--- src/rtl/morse_pkg.sv ---
// rtl/morse_pkg.sv - shared types, tables and code lookup for the Morse decoder
package morse_pkg;

    typedef enum logic [1:0] {
        ST_IDLE  = 2'd0,
        ST_MARK  = 2'd1,
        ST_SPACE = 2'd2,
        ST_EMIT  = 2'd3
    } state_t;

    localparam int DOT_MAX_UNITS    = 2;
    localparam int LETTER_GAP_UNITS = 3;
    localparam int WORD_GAP_UNITS   = 7;
    localparam logic [4:0] INVALID_LETTER = 5'd31;
    localparam logic [2:0] UNIT_SAT       = 3'd7;

    localparam logic [6:0] GLYPH_TABLE [0:25] = '{
        7'b1011111, 7'b1111100, 7'b0111001, 7'b1011110, 7'b1111001, 7'b1110001,
        7'b0111101, 7'b1110110, 7'b0000110, 7'b0011110, 7'b1110101, 7'b0111000,
        7'b0010101, 7'b1010100, 7'b0111111, 7'b1110011, 7'b1100111, 7'b1010000,
        7'b1101101, 7'b1111000, 7'b0111110, 7'b0011100, 7'b0101010, 7'b1001001,
        7'b1101110, 7'b1011011
    };

    // {length[2:0], pattern[3:0]}; first symbol sits at bit length-1, 1 = dash
    localparam logic [6:0] CODE_TABLE [0:25] = '{
        {3'd2, 4'b0001}, {3'd4, 4'b1000}, {3'd4, 4'b1010}, {3'd3, 4'b0100},
        {3'd1, 4'b0000}, {3'd4, 4'b0010}, {3'd3, 4'b0110}, {3'd4, 4'b0000},
        {3'd2, 4'b0000}, {3'd4, 4'b0111}, {3'd3, 4'b0101}, {3'd4, 4'b0100},
        {3'd2, 4'b0011}, {3'd2, 4'b0010}, {3'd3, 4'b0111}, {3'd4, 4'b0110},
        {3'd4, 4'b1101}, {3'd3, 4'b0010}, {3'd3, 4'b0000}, {3'd1, 4'b0001},
        {3'd3, 4'b0001}, {3'd4, 4'b0001}, {3'd3, 4'b0011}, {3'd4, 4'b1001},
        {3'd4, 4'b1011}, {3'd4, 4'b1100}
    };

    function automatic logic [4:0] morse_lookup(input logic [2:0] len, input logic [3:0] pat);
        logic [4:0] idx;
        idx = INVALID_LETTER;
        for (int i = 0; i < 26; i++) begin
            if (CODE_TABLE[i] == {len, pat}) idx = 5'(i);
        end
        return idx;
    endfunction

    function automatic logic [6:0] glyph_of(input logic [4:0] letter);
        logic [6:0] g;
        g = 7'b0;
        for (int i = 0; i < 26; i++) begin
            if (letter == 5'(i)) g = GLYPH_TABLE[i];
        end
        return g;
    endfunction

endpackage

--- src/rtl/morse_symbol_timer.sv ---
// rtl/morse_symbol_timer.sv - key synchroniser, unit prescaler and press/release unit counters
module morse_symbol_timer
    import morse_pkg::*;
#(
    parameter int UNIT_CYCLES = 1000
) (
    input  logic       clk,
    input  logic       rst,
    input  logic       key,
    output logic       press_start,
    output logic       press_done,
    output logic       press_is_dash,
    output logic [2:0] release_units
);

    localparam logic [15:0] WRAP = 16'(UNIT_CYCLES - 1);

    logic        sync_a;
    logic        sync_b;
    logic        key_prev;
    logic [1:0]  fill;
    logic        seen_low;
    logic [15:0] prescale;
    logic [2:0]  press_units;
    logic [2:0]  press_next;
    logic        tick;
    logic        rise;
    logic        fall;

    // A key held through reset only counts once it has been seen released
    assign rise = seen_low & sync_b & ~key_prev;
    assign fall = seen_low & ~sync_b & key_prev;
    assign tick = (prescale == WRAP);

    // Include a tick landing on the release cycle so a full N-unit press reads as N
    assign press_next    = (tick && press_units != UNIT_SAT) ? press_units + 3'd1 : press_units;
    assign press_is_dash = (press_next >= 3'(DOT_MAX_UNITS));
    assign press_start   = rise;
    assign press_done    = fall;

    always_ff @(posedge clk or posedge rst) begin
        if (rst) begin
            sync_a        <= 1'b0;
            sync_b        <= 1'b0;
            key_prev      <= 1'b0;
            fill          <= 2'd0;
            seen_low      <= 1'b0;
            prescale      <= 16'd0;
            press_units   <= 3'd0;
            release_units <= 3'd0;
        end else begin
            sync_a   <= key;
            sync_b   <= sync_a;
            key_prev <= sync_b;
            if (fill != 2'd2) fill <= fill + 2'd1;
            if (fill == 2'd2 && !sync_b) seen_low <= 1'b1;

            if (rise || fall || tick) prescale <= 16'd0;
            else                      prescale <= prescale + 16'd1;

            if (rise)                      press_units <= 3'd0;
            else if (seen_low && sync_b)   press_units <= press_next;

            if (fall) begin
                release_units <= 3'd0;
            end else if (!sync_b && tick && release_units != UNIT_SAT) begin
                release_units <= release_units + 3'd1;
            end
        end
    end

endmodule

--- src/rtl/morse_decoder_display.sv ---
// rtl/morse_decoder_display.sv - Morse key decoder with letter handshake and scrolling 7-segment buffer
module morse_decoder_display
    import morse_pkg::*;
#(
    parameter int UNIT_CYCLES = 1000,
    parameter int NUM_DIGITS  = 4
) (
    input  logic                    clk_i,
    input  logic                    rst_i,
    input  logic                    key_i,
    input  logic                    ready_i,
    output logic                    valid_o,
    output logic [4:0]              letter_o,
    output logic [6:0]              seg_o,
    output logic [7*NUM_DIGITS-1:0] disp_o,
    output logic                    overrun_o
);

    state_t     state;
    state_t     state_next;
    logic       press_start;
    logic       press_done;
    logic       press_is_dash;
    logic [2:0] release_units;

    logic [3:0] pattern;
    logic [2:0] length;
    logic       invalid;
    logic       gap_armed;

    logic       shift_sym;
    logic       emit;
    logic       blank;
    logic [4:0] emit_letter;
    logic [6:0] emit_glyph;
    logic [7*NUM_DIGITS+6:0] disp_wide;

    morse_symbol_timer #(
        .UNIT_CYCLES(UNIT_CYCLES)
    ) u_timer (
        .clk          (clk_i),
        .rst          (rst_i),
        .key          (key_i),
        .press_start  (press_start),
        .press_done   (press_done),
        .press_is_dash(press_is_dash),
        .release_units(release_units)
    );

    always_ff @(posedge clk_i or posedge rst_i) begin
        if (rst_i) state <= ST_IDLE;
        else       state <= state_next;
    end

    always_comb begin
        state_next = state;
        case (state)
            ST_IDLE:  if (press_start) state_next = ST_MARK;
            ST_MARK:  if (press_done)  state_next = ST_SPACE;
            ST_SPACE: begin
                if (press_start)                                   state_next = ST_MARK;
                else if (release_units >= 3'(LETTER_GAP_UNITS))    state_next = ST_EMIT;
            end
            ST_EMIT:  state_next = ST_IDLE;
            default:  state_next = ST_IDLE;
        endcase
    end

    always_comb begin
        shift_sym = (state == ST_MARK) && press_done;
        emit      = (state == ST_EMIT);
        blank     = (state == ST_IDLE) && gap_armed && (release_units == 3'(WORD_GAP_UNITS));
    end

    always_comb begin
        emit_letter = invalid ? INVALID_LETTER : morse_lookup(length, pattern);
        emit_glyph  = (emit_letter == INVALID_LETTER) ? 7'b0 : glyph_of(emit_letter);
        disp_wide   = {disp_o, (emit ? emit_glyph : 7'b0)};
    end

    // Symbol assembly; a fifth symbol poisons the letter instead of shifting
    always_ff @(posedge clk_i or posedge rst_i) begin
        if (rst_i) begin
            pattern <= 4'd0;
            length  <= 3'd0;
            invalid <= 1'b0;
        end else if (emit) begin
            pattern <= 4'd0;
            length  <= 3'd0;
            invalid <= 1'b0;
        end else if (shift_sym) begin
            if (length == 3'd4) begin
                invalid <= 1'b1;
            end else begin
                pattern <= {pattern[2:0], press_is_dash};
                length  <= length + 3'd1;
            end
        end
    end

    // Display scrolls on every letter and once per word gap, independent of the handshake
    always_ff @(posedge clk_i or posedge rst_i) begin
        if (rst_i) begin
            disp_o    <= '0;
            gap_armed <= 1'b0;
        end else begin
            if (emit || blank) disp_o <= disp_wide[7*NUM_DIGITS-1:0];
            if (emit)          gap_armed <= 1'b1;
            else if (blank)    gap_armed <= 1'b0;
        end
    end

    always_ff @(posedge clk_i or posedge rst_i) begin
        if (rst_i) begin
            valid_o   <= 1'b0;
            letter_o  <= 5'd0;
            seg_o     <= 7'b0;
            overrun_o <= 1'b0;
        end else if (emit) begin
            if (!valid_o || ready_i) begin
                valid_o  <= 1'b1;
                letter_o <= emit_letter;
                seg_o    <= emit_glyph;
            end else begin
                overrun_o <= 1'b1;
            end
        end else if (valid_o && ready_i) begin
            valid_o <= 1'b0;
        end
    end

endmodule

--- config.mk ---
export PLATFORM = asap7
export DESIGN_NAME = morse_decoder_display
export DESIGN_NICKNAME = d
export VERILOG_FILES = /design/src/rtl/morse_pkg.sv /design/src/rtl/morse_symbol_timer.sv /design/src/rtl/morse_decoder_display.sv
export SDC_FILE = /design/constraint.sdc
export NUM_CORES = 1
export LEC_CHECK = 0
export BUFFER_PORTS_ARGS = -buffer_cell BUFx4_ASAP7_75t_R
export CAP_MARGIN = 20
export CORE_MARGIN = 2
export CORE_UTILIZATION = 50
export CORNER = WC
export DETAILED_ROUTE_END_ITERATION = 10
export PLACE_DENSITY = 0.73
export SLEW_MARGIN = 20
export SYNTH_ARGS = -nofsm -noshare
export SYNTH_HDL_FRONTEND = slang
export SYNTH_SLANG_ARGS = --single-unit
--- constraint.sdc ---
# times in ps, capacitances in fF
create_clock -name clk_i -period 605 [get_ports clk_i]
set_clock_uncertainty 15 [all_clocks]
set_input_delay 30.25 -clock clk_i [delete_from_list [all_inputs] [get_ports clk_i]]
set_output_delay 30.25 -clock clk_i [all_outputs]
set_load 2 [all_outputs]
==> results of run 1 <==
==> critical path, cell delays in order (launching register included) <==
cell                     delay, ps
DFFASRHQNx1_ASAP7_75t_R        117
BUFx3_ASAP7_75t_R               41
AND3x2_ASAP7_75t_R              27
BUFx2_ASAP7_75t_R               30
NAND2x1_ASAP7_75t_R             18
OR3x1_ASAP7_75t_R               36
AND4x1_ASAP7_75t_R              58
AOI21x1_ASAP7_75t_R             40
BUFx3_ASAP7_75t_R               42
OR3x1_ASAP7_75t_R               44
AO21x1_ASAP7_75t_R              33
OA211x2_ASAP7_75t_R             58
OAI22x1_ASAP7_75t_R             22
==> what timing repair did <==
action                                  4_1_cts  5_1_grt
gates resized for setup                      10       10
pin swaps                                    11       25
cloned                                        2        0
endpoints found under the hold margin        43        1
endpoints found under the setup margin       14       15
setup buffers                                11        5
hold buffers                                  7        1
==> cell usage in the layout, fill, tap and decap left out, types with 3 or more instances in the layout <==
| master | synthesis | layout |
|---|---|---|
| OR3x1_ASAP7_75t_R | 54 | 54 |
| NAND2x1_ASAP7_75t_R | 31 | 31 |
| AND4x1_ASAP7_75t_R | 13 | 11 |
| OR4x1_ASAP7_75t_R | 12 | 12 |
| AO32x1_ASAP7_75t_R | 7 | 7 |
| BUFx2_ASAP7_75t_R | 53 | 63 |
| DFFASRHQNx1_ASAP7_75t_R | 81 | 81 |
| AND3x1_ASAP7_75t_R | 30 | 29 |
| NAND2x2_ASAP7_75t_R | 3 | 4 |
| OA22x2_ASAP7_75t_R | 3 | 3 |
| INVx3_ASAP7_75t_R | 0 | 3 |
| AND2x2_ASAP7_75t_R | 24 | 22 |
| OAI21x1_ASAP7_75t_R | 10 | 10 |
| OR2x2_ASAP7_75t_R | 12 | 12 |
| NOR2x1_ASAP7_75t_R | 14 | 13 |
| BUFx4_ASAP7_75t_R | 0 | 54 |
| AOI21x1_ASAP7_75t_R | 12 | 12 |
| OAI22x1_ASAP7_75t_R | 5 | 5 |
| BUFx3_ASAP7_75t_R | 4 | 12 |
| XOR2x2_ASAP7_75t_R | 6 | 6 |
| AO21x1_ASAP7_75t_R | 29 | 27 |
| OA21x2_ASAP7_75t_R | 33 | 33 |
| OA211x2_ASAP7_75t_R | 6 | 6 |
| OR5x1_ASAP7_75t_R | 3 | 3 |
| BUFx6f_ASAP7_75t_R | 4 | 7 |
| AOI211x1_ASAP7_75t_R | 3 | 3 |
| AND2x4_ASAP7_75t_R | 1 | 3 |
| INVx1_ASAP7_75t_R | 64 | 60 |
| TIEHIx1_ASAP7_75t_R | 1 | 81 |
| AND4x2_ASAP7_75t_R | 2 | 4 |
==> kinds of logic after synthesis <==
| kind of cell | synth area share (%) |
|---|---|
| buffers and inverters | 10.6 |
| and+or+nand+nor | 25.9 |
| other | 0.0604 |
| DFF | 42.4 |
| xor gates and xnor gates | 1.77 |
| AOI/OAI and AO/OA | 19.3 |
==> flip-flops by register name (all words and copies together) (netlist names), 2 cells and up <==
register,flops
disp_o,28
length,3
letter_o,5
pattern,4
seg_o,7
state,2
u_timer.fill,2
u_timer.prescale,16
u_timer.press_units,3
u_timer.release_units,3
==> area by class of cell <==
cell class | instances | area share (%)
multi-input cells | 333 | 39.6
inverters | 64 | 3.32
repair buffers | 128 | 13.0
clock inverters | 5 | 0.748
well taps | 86 | 2.86
clock buffers | 11 | 1.45
tie cells | 81 | 4.04
flip-flops and latches | 81 | 35.0
==> power groups by stage <==
stage                     Sequential, mW  Clock, mW  Combinational, mW
final                              0.176     0.0786              0.476
after global routing               0.178     0.0841              0.498
after CTS                          0.176     0.0799              0.471
after detailed placement           0.180          0              0.456
after global placement             0.179          0              0.451
after floorplan                    0.175          0              0.369
==> metrics by stage <==
step | cell area [um^2] | instances | total power [mW]
5_1_grt | 87.7 | 789 | 0.760
3_3_place_gp | 83.2 | 747 | 0.630
3_5_place_dp | 83.2 | 747 | 0.636
4_1_cts | 86.9 | 783 | 0.726
6_report | 87.7 | 789 | 0.730
2_1_floorplan | 76.4 | 620 | 0.544
==> worst paths after layout <==
check | from | end | slack, ps | cells past startpoint
min in group asynchronous | rst_i | u_timer.prescale[2] | 26 | 4
worst max register to register | pattern[1] | disp_o[3] | -12 | 12
max in group asynchronous | rst_i | seg_o[6] | 367 | 5
worst min-delay path | ready_i | overrun_o | 22 | 5
worst min register to register | u_timer.sync_a | u_timer.sync_b | 52 | 1
worst max-delay path | pattern[1] | disp_o[3] | -12 | 12
==> per-layer routing <==
layer  wire (um)  up-vias
M3           749      338
M6             0        0
M2           583     3047
M4           126       33
M7             0        -
M1             -     2062
M5            26        0
==> metrics.md, run 1 <==
| Metric | Value |
|---|---|
| Slew @ Worst Pin | `190 ps` |
| GRT busiest layer | `M2` |
| Fraction of power consumed by sequential logic | `24.0%` |
| Placeable Area | `139 um^2` |
| Data arrival time at the worst-slack endpoint | `663 ps` |
| Pre-CTS worst setup slack | `-17.0 ps` |
| Detailed-route wire length per cell | `1.88 um` |
| Synth warnings | `1` |
| Outcome | `complete, but fails checks` |
| DP Wirelength | `1080 um` |
| Total number of nets in the final design | `702` |
| Skew-Pair Late Insertion Delay | `95 ps` |
| Comb power frac | `65.2%` |
| Dominant cell by count in the synthesized netlist | `DFFASRHQNx1_ASAP7_75t_R` |
| Critical path class | `reg -> reg` |
| Share of the synthesized area in the top cell type | `42.4%` |
| Die height | `16.0 um` |
| Synth-to-Final Area Change | `21.0%` |
| Setup repair after global routing missed its margin | `true` |
| Number of vias after detailed routing | `5480` |
| Effective utilization at floorplan | `52.3%` |
| Cell area after technology mapping | `72.5 um^2` |
| Maximum fanout along the worst path | `7` |
| Switch Pwr | `0.296 mW` |
| Total grt overflow | `0` |
| Largest net degree at the start of global routing | `42` |
| # setup viols final | `10` |
| Type of the worst min-delay path | `in -> reg` |
| Count of cell types in the netlist | `40` |
| TritonCTS clock tree | `done` |
| Biggest area consumer among synthesized cells | `DFFASRHQNx1_ASAP7_75t_R` |
| Clock root buffer | `BUFx4_ASAP7_75t_R` |
| Area of the die | `257 um^2` |
| Clock input transition at the sequential cells of the worst setup and hold paths | `39 ps` |
| Layout cell share with drive strength beyond 1 | `36.4%` |
| GR Util M4 | `1.55%` |
| Final Hold Viols | `0` |
| Final-layout worst hold slack | `22.5 ps` |
| First-iteration detailed-routing DRC count | `135` |
| Worst Setup End Kind | `register` |
| Maxcap violations | `0` |
| Achievable Freq | `1.62 GHz` |
| Violated checks | `negative setup slack` |
| Remaining routing DRC violations | `0` |
| Number of H-tree levels | `3` |
| Fraction of the core area covered by cells at the end of the flow | `63.3%` |
| Power density relative to cell area | `8320 nW/um^2` |
| Total Routed Length | `1490 um` |
| GR Layer Usage M2 | `16.7%` |
| Wire length of the first global-routing pass | `2410 um` |
| Setup TNS | `-53.8 ps` |
| # port buffers | `45` |
| Global Route M3 Usage | `13.8%` |
| Proportion of register bits with asynchronous set or reset after synthesis | `100%` |
| Final critical delay including setup and external delays | `617 ps` |
| Fraction of power spent switching nets | `40.5%` |
| Maximum buffer depth of the clock tree | `2` |
| Count of antenna-violating nets left after detailed routing | `0` |
| Die width | `16.0 um` |
| Total number of clock tree sinks | `81` |
| Flip-flop and latch count after synthesis | `81` |
| Critical Path Start Type | `register` |
| Most instantiated flip-flop cell in the synthesis netlist | `DFFASRHQNx1_ASAP7_75t_R` |
| GR Util All Layers | `6.94%` |
| Vias in the first global route | `4939` |
| Top cells by area, synth | `DFFASRHQNx1_ASAP7_75t_R (42%), OR3x1_ASAP7_75t_R (6.5%), BUFx2_ASAP7_75t_R (5.3%), OA21x2_ASAP7_75t_R (4.6%), INVx1_ASAP7_75t_R (3.9%)` |
| Worst-case headroom to the max-slew limit | `40.5%` |
| Inserted Diodes | `0` |
| Clock buffers created by TritonCTS | `9` |
| Fill cells | `731` |
| Number of detailed-routing iterations run before antenna repair | `4` |
| Multi-input gate area | `34.8 um^2` |
| Top cells by instance count after synthesis | `DFFASRHQNx1_ASAP7_75t_R (81), INVx1_ASAP7_75t_R (64), OR3x1_ASAP7_75t_R (54)` |
| Number of max-slew violations in the final report | `0` |
| Final weighted congestion in routability-driven placement | `0.546` |
| Int Power | `0.433 mW` |
| Storage element area | `30.7 um^2` |
| Part of the total power dissipated in the clock network | `10.8%` |
| Num rows | `43` |
| P_leak | `955 nW` |
| Boundary pin count | `46` |
| Mean instance size in the synthesized netlist | `0.134 um^2` |
| Sequential share of the synthesized area | `42.4%` |
| Ratio of final minimum period to clock period | `102%` |
| Worst EP required | `651 ps` |
| Routed vias/inst | `6.95` |
| Smallest setup slack after layout | `-12.1 ps` |
| Worst vdd rail ir drop | `2.94 mV` |
| Gate Count Post-Synth | `540` |
Power figures use the tool's default switching activity.
==> inputs of run 2 (changes only) <==
--- a/config.mk
+++ b/config.mk
@@ -15,4 +15,6 @@
 export SLEW_MARGIN = 20
 export SYNTH_ARGS = -nofsm -noshare
 export SYNTH_HDL_FRONTEND = slang
+export SYNTH_HIERARCHICAL = 1
+export SYNTH_MINIMUM_KEEP_SIZE = 0
 export SYNTH_SLANG_ARGS = --single-unit
==> metrics.md, run 2 <==
| Metric | Value |
|---|---|
| Outcome | `complete, but fails checks` |
| Violated checks | `negative setup slack` |
| Critical path's largest stage delay | `111 ps` |
| Biggest area consumer among synthesized cells | `DFFASRHQNx1_ASAP7_75t_R` |
| Registers with the most flip-flops | `disp_o x28, u_timer/prescale x16, seg_o x7` |
| Critical Path Start Type | `register` |
| Final Hold Viols | `0` |
| Count of cell types in the netlist | `48` |
| Worst Setup End Kind | `register` |
| Effective utilization at floorplan | `51.6%` |
| Final critical delay including setup and external delays | `623 ps` |
| Synth warnings | `33` |
| Power density relative to cell area | `8090 nW/um^2` |
| Remaining routing DRC violations | `0` |
| Cell class contributing the biggest share of worst-path delay | `compound AO/OA/AOI/OAI gates` |
| Setup TNS | `-111 ps` |
| First-iteration detailed-routing DRC count | `117` |
| Cell-by-cell trace of the critical path | `BUFx6f > BUFx2 > AND3x2 > AO32x1 > OR3x1 > OA21x2 > OA211x2 > OA22x2 > OR4x1 > AO32x1` |
| Achievable Freq | `1.60 GHz` |
| Sequential share of the synthesized area | `41.2%` |
| Setup repair after global routing missed its margin | `true` |
| Mean instance size in the synthesized netlist | `0.134 um^2` |
| Register name with the most flops | `disp_o` |
| Placeable Area | `144 um^2` |
| Data arrival time at the worst-slack endpoint | `696 ps` |
| # setup viols final | `12` |
| Smallest setup slack after layout | `-18.2 ps` |
| Maximum buffer depth of the clock tree | `2` |
| Number of max-slew violations in the final report | `0` |
| Flip-flop and latch count after synthesis | `81` |
| Slew @ Worst Pin | `172 ps` |
| Total Routed Length | `1540 um` |
| # port buffers | `45` |
| Number of detailed-routing iterations run before antenna repair | `4` |
| Clock buffers created by TritonCTS | `9` |
| Top cells by area, synth | `DFFASRHQNx1_ASAP7_75t_R (41%), OA21x2_ASAP7_75t_R (5.8%), BUFx2_ASAP7_75t_R (5.4%), OR3x1_ASAP7_75t_R (5.2%), NAND2x1_ASAP7_75t_R (4.5%)` |
| Crit-path most repeated cell | `AO32x1_ASAP7_75t_R` |
| Fraction of the core area covered by cells at the end of the flow | `61.7%` |
| Multi-input gate area | `36.6 um^2` |
| Proportion of register bits with asynchronous set or reset after synthesis | `100%` |
| Die width | `16.2 um` |
| Top cells by instance count after synthesis | `DFFASRHQNx1_ASAP7_75t_R (81), INVx1_ASAP7_75t_R (61), BUFx2_ASAP7_75t_R (55)` |
| Flip-flop count of the largest register after layout | `28` |
| Slowest CP cell | `DFFASRHQNx1_ASAP7_75t_R` |
| Share of the synthesized area in the top cell type | `41.2%` |
| Die height | `16.2 um` |
| Maximum fanout along the worst path | `7` |
| Maxcap violations | `0` |
| Skew-Pair Late Insertion Delay | `97 ps` |
| Count of buffering cells on the critical path with inverters included | `2` |
| Ratio of final minimum period to clock period | `103%` |
| Clock root buffer | `BUFx4_ASAP7_75t_R` |
| Wire length of the first global-routing pass | `2440 um` |
| Detailed-route wire length per cell | `1.94 um` |
| TritonCTS clock tree | `done` |
| Total number of nets in the final design | `703` |
| Dominant cell by count in the synthesized netlist | `DFFASRHQNx1_ASAP7_75t_R` |
| Layout cell share with drive strength beyond 1 | `38.9%` |
| Largest net degree at the start of global routing | `32` |
| Routed vias/inst | `7.12` |
| Number of vias after detailed routing | `5641` |
| Worst vdd rail ir drop | `2.10 mV` |
| Worst-case headroom to the max-slew limit | `46.1%` |
| Sum of internal, switching and leakage power | `0.721 mW` |
| P_leak | `969 nW` |
| Synth-to-Final Area Change | `19.5%` |
| Boundary pin count | `46` |
| Most instantiated flip-flop cell in the synthesis netlist | `DFFASRHQNx1_ASAP7_75t_R` |
| Commonest non-fill, non-tap cells in the layout | `DFFASRHQNx1_ASAP7_75t_R (81), TIEHIx1_ASAP7_75t_R (81), INVx1_ASAP7_75t_R (56), BUFx4_ASAP7_75t_R (54), BUFx2_ASAP7_75t_R (50)` |
| Cell area after technology mapping | `74.5 um^2` |
| Total grt overflow | `0` |
| Storage element area | `30.7 um^2` |
| Number of placed instances with taps included | `738` |
| Worst EP required | `678 ps` |
| Area of the die | `263 um^2` |
| Vias in the first global route | `5076` |
| Final-layout worst hold slack | `6.33 ps` |
| GR Util All Layers | `6.89%` |
| Final weighted congestion in routability-driven placement | `0.563` |
| Num rows | `44` |
| Clock input transition at the sequential cells of the worst setup and hold paths | `39 ps` |
| Filler-free cell count of the finished design | `792` |
| Gate Count Post-Synth | `557` |
| Inserted Diodes | `0` |
| Number of H-tree levels | `3` |
| Type of the worst min-delay path | `in -> reg` |
| Critical path class | `reg -> reg` |
| Count of antenna-violating nets left after detailed routing | `0` |
| DP Wirelength | `1070 um` |
| Total number of clock tree sinks | `81` |
| Fill cells | `775` |
-- run 2: cell count changes after synthesis, moves of 5 or more --
cell	change
OR3x1_ASAP7_75t_R	-10
NOR2x1_ASAP7_75t_R	-6
AO32x1_ASAP7_75t_R	+5
NAND2x1_ASAP7_75t_R	+7
AO21x1_ASAP7_75t_R	-7
OA211x2_ASAP7_75t_R	+8
OA21x2_ASAP7_75t_R	+9
-- run 2: worst min-delay path: stages --
cell and delay, ps:
BUFx2_ASAP7_75t_R 23, BUFx2_ASAP7_75t_R 26, BUFx4_ASAP7_75t_R 37, BUFx2_ASAP7_75t_R 28
-- run 2: report_power, final --
group,internal [mW],total (mW),switching (mW)
clock,0.0351,0.0802,0.0451
combinational,0.236,0.459,0.222
sequential,0.162,0.182,0.0195
-- run 2: what timing repair did --
action                                 4_1_cts  5_1_grt
hold buffers                                 7        0
setup endpoints to repair                   14       14
pin swaps                                    9        6
resized for setup                           13       12
cloned                                       3        2
setup buffers                               22        4
endpoints found under the hold margin       35        0
-- run 2: final timing paths --
| kind | depth (start not counted) | slack, ps | to | from |
|---|---|---|---|---|
| min in group asynchronous | 4 | 15 | disp_o[27] | rst_i |
| setup / recovery | 10 | -18 | disp_o[5] | length[2] |
| setup reg to reg | 10 | -18 | disp_o[5] | length[2] |
| max in group asynchronous | 5 | 394 | letter_o[2] | rst_i |
| hold / removal | 4 | 6 | u_timer/sync_a | key_i |
| hold reg to reg | 1 | 52 | u_timer/sync_b | u_timer/sync_a |
-- run 2: metal layers --
metal  wire length (um)  vias up  global-route usage [%]  share of wire (%)
M7                    0        -                       0                  0
M5                   32        0                    1.51                2.1
M4                  156       43                    1.71                 10
M2                  577     3105                    16.2                 38
M6                    0        0                       0                  0
M1                    -     2116                       -                  -
M3                  769      377                    14.0                 50
-- run 2: logic make-up (layout without fill, tap and decap cells) --
logic type | count (synthesis) | count (layout) | synth area share [%]
buf+inv | 136 | 199 | 11.6
flops | 81 | 81 | 41.2
simple gates | 208 | 210 | 26.8
other cells | 2 | 81 | 0.117
xor+xnor | 7 | 7 | 1.51
compound gates | 123 | 126 | 18.7
-- run 2: final cells by class --
| cell class | count | area share, % |
|---|---|---|
| multi-input cells | 343 | 41.1 |
| clock buffers | 11 | 1.49 |
| tie cells | 81 | 3.98 |
| flip-flops and latches | 81 | 34.5 |
| well taps | 88 | 2.88 |
| repair buffers | 118 | 11.9 |
| clock inverters | 5 | 0.704 |
| inverters | 65 | 3.41 |
-- run 2: through the flow --
step	worst slack, ps	instance area, um^2
4_1_cts	-7.99	88.1
2_1_floorplan	-10.5	78.4
6_report	-18.2	89.0
3_5_place_dp	-25.4	82.9
5_1_grt	-27.2	89.0
3_3_place_gp	-17.8	82.9
==> inputs of run 3 (changes only) <==
--- a/config.mk
+++ b/config.mk
@@ -8,10 +8,9 @@
 export BUFFER_PORTS_ARGS = -buffer_cell BUFx4_ASAP7_75t_R
 export CAP_MARGIN = 20
 export CORE_MARGIN = 2
-export CORE_UTILIZATION = 50
+export CORE_UTILIZATION = 40
 export CORNER = WC
 export DETAILED_ROUTE_END_ITERATION = 10
-export PLACE_DENSITY = 0.73
 export SLEW_MARGIN = 20
 export SYNTH_ARGS = -nofsm -noshare
 export SYNTH_HDL_FRONTEND = slang
==> metrics.md, run 3 (synthesis gave the netlist of run 2 again) <==
| Metric | Value |
|---|---|
| Type of the worst min-delay path | `in -> async` |
| Wire length of the first global-routing pass | `2480 um` |
| Detailed-route wire length per cell | `1.89 um` |
| Num rows | `49` |
| Clock root buffer | `BUFx4_ASAP7_75t_R` |
| Filler-free cell count of the finished design | `800` |
| Area of the die | `311 um^2` |
| Violated checks | `negative setup slack` |
| Die height | `17.6 um` |
| Instance area at placement | `84.3 um^2` |
| P_leak | `971 nW` |
| Worst-case headroom to the max-slew limit | `41.1%` |
| # port buffers | `45` |
| Boundary pin count | `46` |
| Worst EP required | `679 ps` |
| Final-layout worst hold slack | `14.4 ps` |
| Final cell area excluding filler cells | `89.2 um^2` |
| TritonCTS clock tree | `done` |
| Layout cell share with drive strength beyond 1 | `38.0%` |
| Number of H-tree levels | `3` |
| Length of routed wiring on M2 | `628 um` |
| Remaining routing DRC violations | `0` |
| DP Wirelength | `1120 um` |
| Total grt overflow | `0` |
| Die width | `17.6 um` |
| Number of max-slew violations in the final report | `0` |
| Ratio of final minimum period to clock period | `102%` |
| Maximum fanout along the worst path | `7` |
| Worst R2R Setup Slack | `-12 ps` |
| Number of vias after detailed routing | `5516` |
| Count of cells along the worst register-to-register path | `10` |
| Final critical delay including setup and external delays | `617 ps` |
| Clock buffers created by TritonCTS | `9` |
| Number of detailed-routing iterations run before antenna repair | `4` |
| Data arrival time at the worst-slack endpoint | `691 ps` |
| Worst setup startpoint | `length[2]` |
| Crit path capture | `disp_o[2]` |
| Commonest non-fill, non-tap cells in the layout | `DFFASRHQNx1_ASAP7_75t_R (81), TIEHIx1_ASAP7_75t_R (81), INVx1_ASAP7_75t_R (56), BUFx4_ASAP7_75t_R (54), BUFx2_ASAP7_75t_R (47)` |
| Slowest CP cell | `DFFASRHQNx1_ASAP7_75t_R` |
| Total Routed Length | `1510 um` |
| Total number of nets in the final design | `701` |
| M4 Routed Length | `105 um` |
| Routed vias/inst | `6.90` |
| Register name with the most flops | `disp_o` |
| Critical path's largest stage delay | `113 ps` |
| M3 routed WL | `762 um` |
| Skew-Pair Late Insertion Delay | `96 ps` |
| Final Hold Viols | `0` |
| Clock input transition at the sequential cells of the worst setup and hold paths | `44 ps` |
| Cell-by-cell trace of the critical path | `BUFx6f > OR4x1 > OR2x2 > AND3x1 > AO32x2 > BUFx6f > AND3x1 > OA21x2 > OR4x1 > AO32x1` |
| Setup repair after global routing missed its margin | `true` |
| Maximum buffer depth of the clock tree | `2` |
| Largest net degree at the start of global routing | `30` |
| Maxcap violations | `0` |
| Number of placed instances with taps included | `762` |
| First-iteration detailed-routing DRC count | `171` |
| Synth-to-Final Area Change | `19.8%` |
| Registers with the most flip-flops | `disp_o x28, u_timer/prescale x16, seg_o x7` |
| Flip-flop count of the largest register after layout | `28` |
| Effective utilization at floorplan | `41.5%` |
| Worst Setup End Kind | `register` |
| Final weighted congestion in routability-driven placement | `0.558` |
| Worst R2R End | `disp_o[2]` |
| Critical path class | `reg -> reg` |
| Vias in the first global route | `5015` |
| Count of antenna-violating nets left after detailed routing | `0` |
| Slew @ Worst Pin | `189 ps` |
| Inserted Diodes | `0` |
| Total number of clock tree sinks | `81` |
| Uppermost metal layer occupied by signal nets | `M5` |
| Power density relative to cell area | `7980 nW/um^2` |
| Outcome | `complete, but fails checks` |
| Fraction of the core area covered by cells at the end of the flow | `49.8%` |
| Achievable Freq | `1.62 GHz` |
| Smallest setup slack after layout | `-12.1 ps` |
| Fill cells | `931` |
| GR Util All Layers | `5.97%` |
| Critical Path Start Type | `register` |
| Worst vdd rail ir drop | `2.06 mV` |
| RR Startpoint | `length[2]` |
| # setup viols final | `9` |
| Placeable Area | `179 um^2` |
[run 3: cell types whose count changed in the layout (fill, tap and decap cells not counted), moves of 3 or more]
cell and change:
AND3x1_ASAP7_75t_R +4, AND3x2_ASAP7_75t_R -4, BUFx2_ASAP7_75t_R -3, BUFx6f_ASAP7_75t_R +3
INVx3_ASAP7_75t_R -3
[run 3: area by class of cell]
class / instances / area, um^2 / share of cell area (%)
Clock buffer: 10 / 1.12 / 1.26
Inverter: 65 / 3.02 / 3.38
Timing Repair Buffer: 119 / 10.9 / 12.2
Tie cell: 81 / 3.54 / 3.97
Tap cell: 98 / 2.86 / 3.20
Multi-Input combinational cell: 340 / 36.1 / 40.4
Sequential cell: 81 / 30.7 / 34.4
Clock inverter: 6 / 0.991 / 1.11
[run 3: report_power, final]
part	switching (mW)	leakage, nW	internal [mW]
Combinational	0.217	757	0.234
Sequential	0.0199	185	0.162
Clock	0.0474	28.5	0.0312
Total	0.284	971	0.427
[run 3: how the worst min path moves through the flow]
stage,cells after the start,to,startpoint
after global routing,5,overrun_o,ready_i
after global placement,1,u_timer/sync_a,key_i
final,4,disp_o[27],rst_i
after CTS,4,u_timer/sync_a,key_i
after detailed placement,1,u_timer/sync_a,key_i
after floorplan,0,u_timer/sync_a,key_i
[run 3: repair_timing]
item | CTS | global route
endpoints found under the hold margin | 53 | 1
gates cloned | 2 | 0
setup buffers | 8 | 4
gates resized for setup | 24 | 0
pin swaps | 23 | 10
endpoints found under the setup margin | 14 | 14
hold buffers | 7 | 1
[run 3: worst max-delay path: cells and delay by family, from the launching register on]
family	cells	cell delay, ps
simple gates	5	248
buf+inv	2	79
flops	1	113
compound gates	3	154
[run 3: layer usage]
| layer | global-route usage (%) | up-vias |
|---|---|---|
| M7 | 0 | - |
| M6 | 0 | 0 |
| M5 | 1.14 | 0 |
| M4 | 1.41 | 25 |
| M3 | 12.1 | 263 |
| M2 | 14.3 | 3122 |
| M1 | - | 2106 |
[run 3: per-stage QoR]
| stage | TNS (ps) | setup slack [ps] | total power [mW] |
|---|---|---|---|
| floorplan | -34.6 | -10.5 | 0.527 |
| global placement | -174 | -21.2 | 0.607 |
| detailed placement | -260 | -26.0 | 0.609 |
| CTS | -67.7 | -12.4 | 0.713 |
| global route | -313 | -32.2 | 0.743 |
| finish | -61.0 | -12.1 | 0.712 |
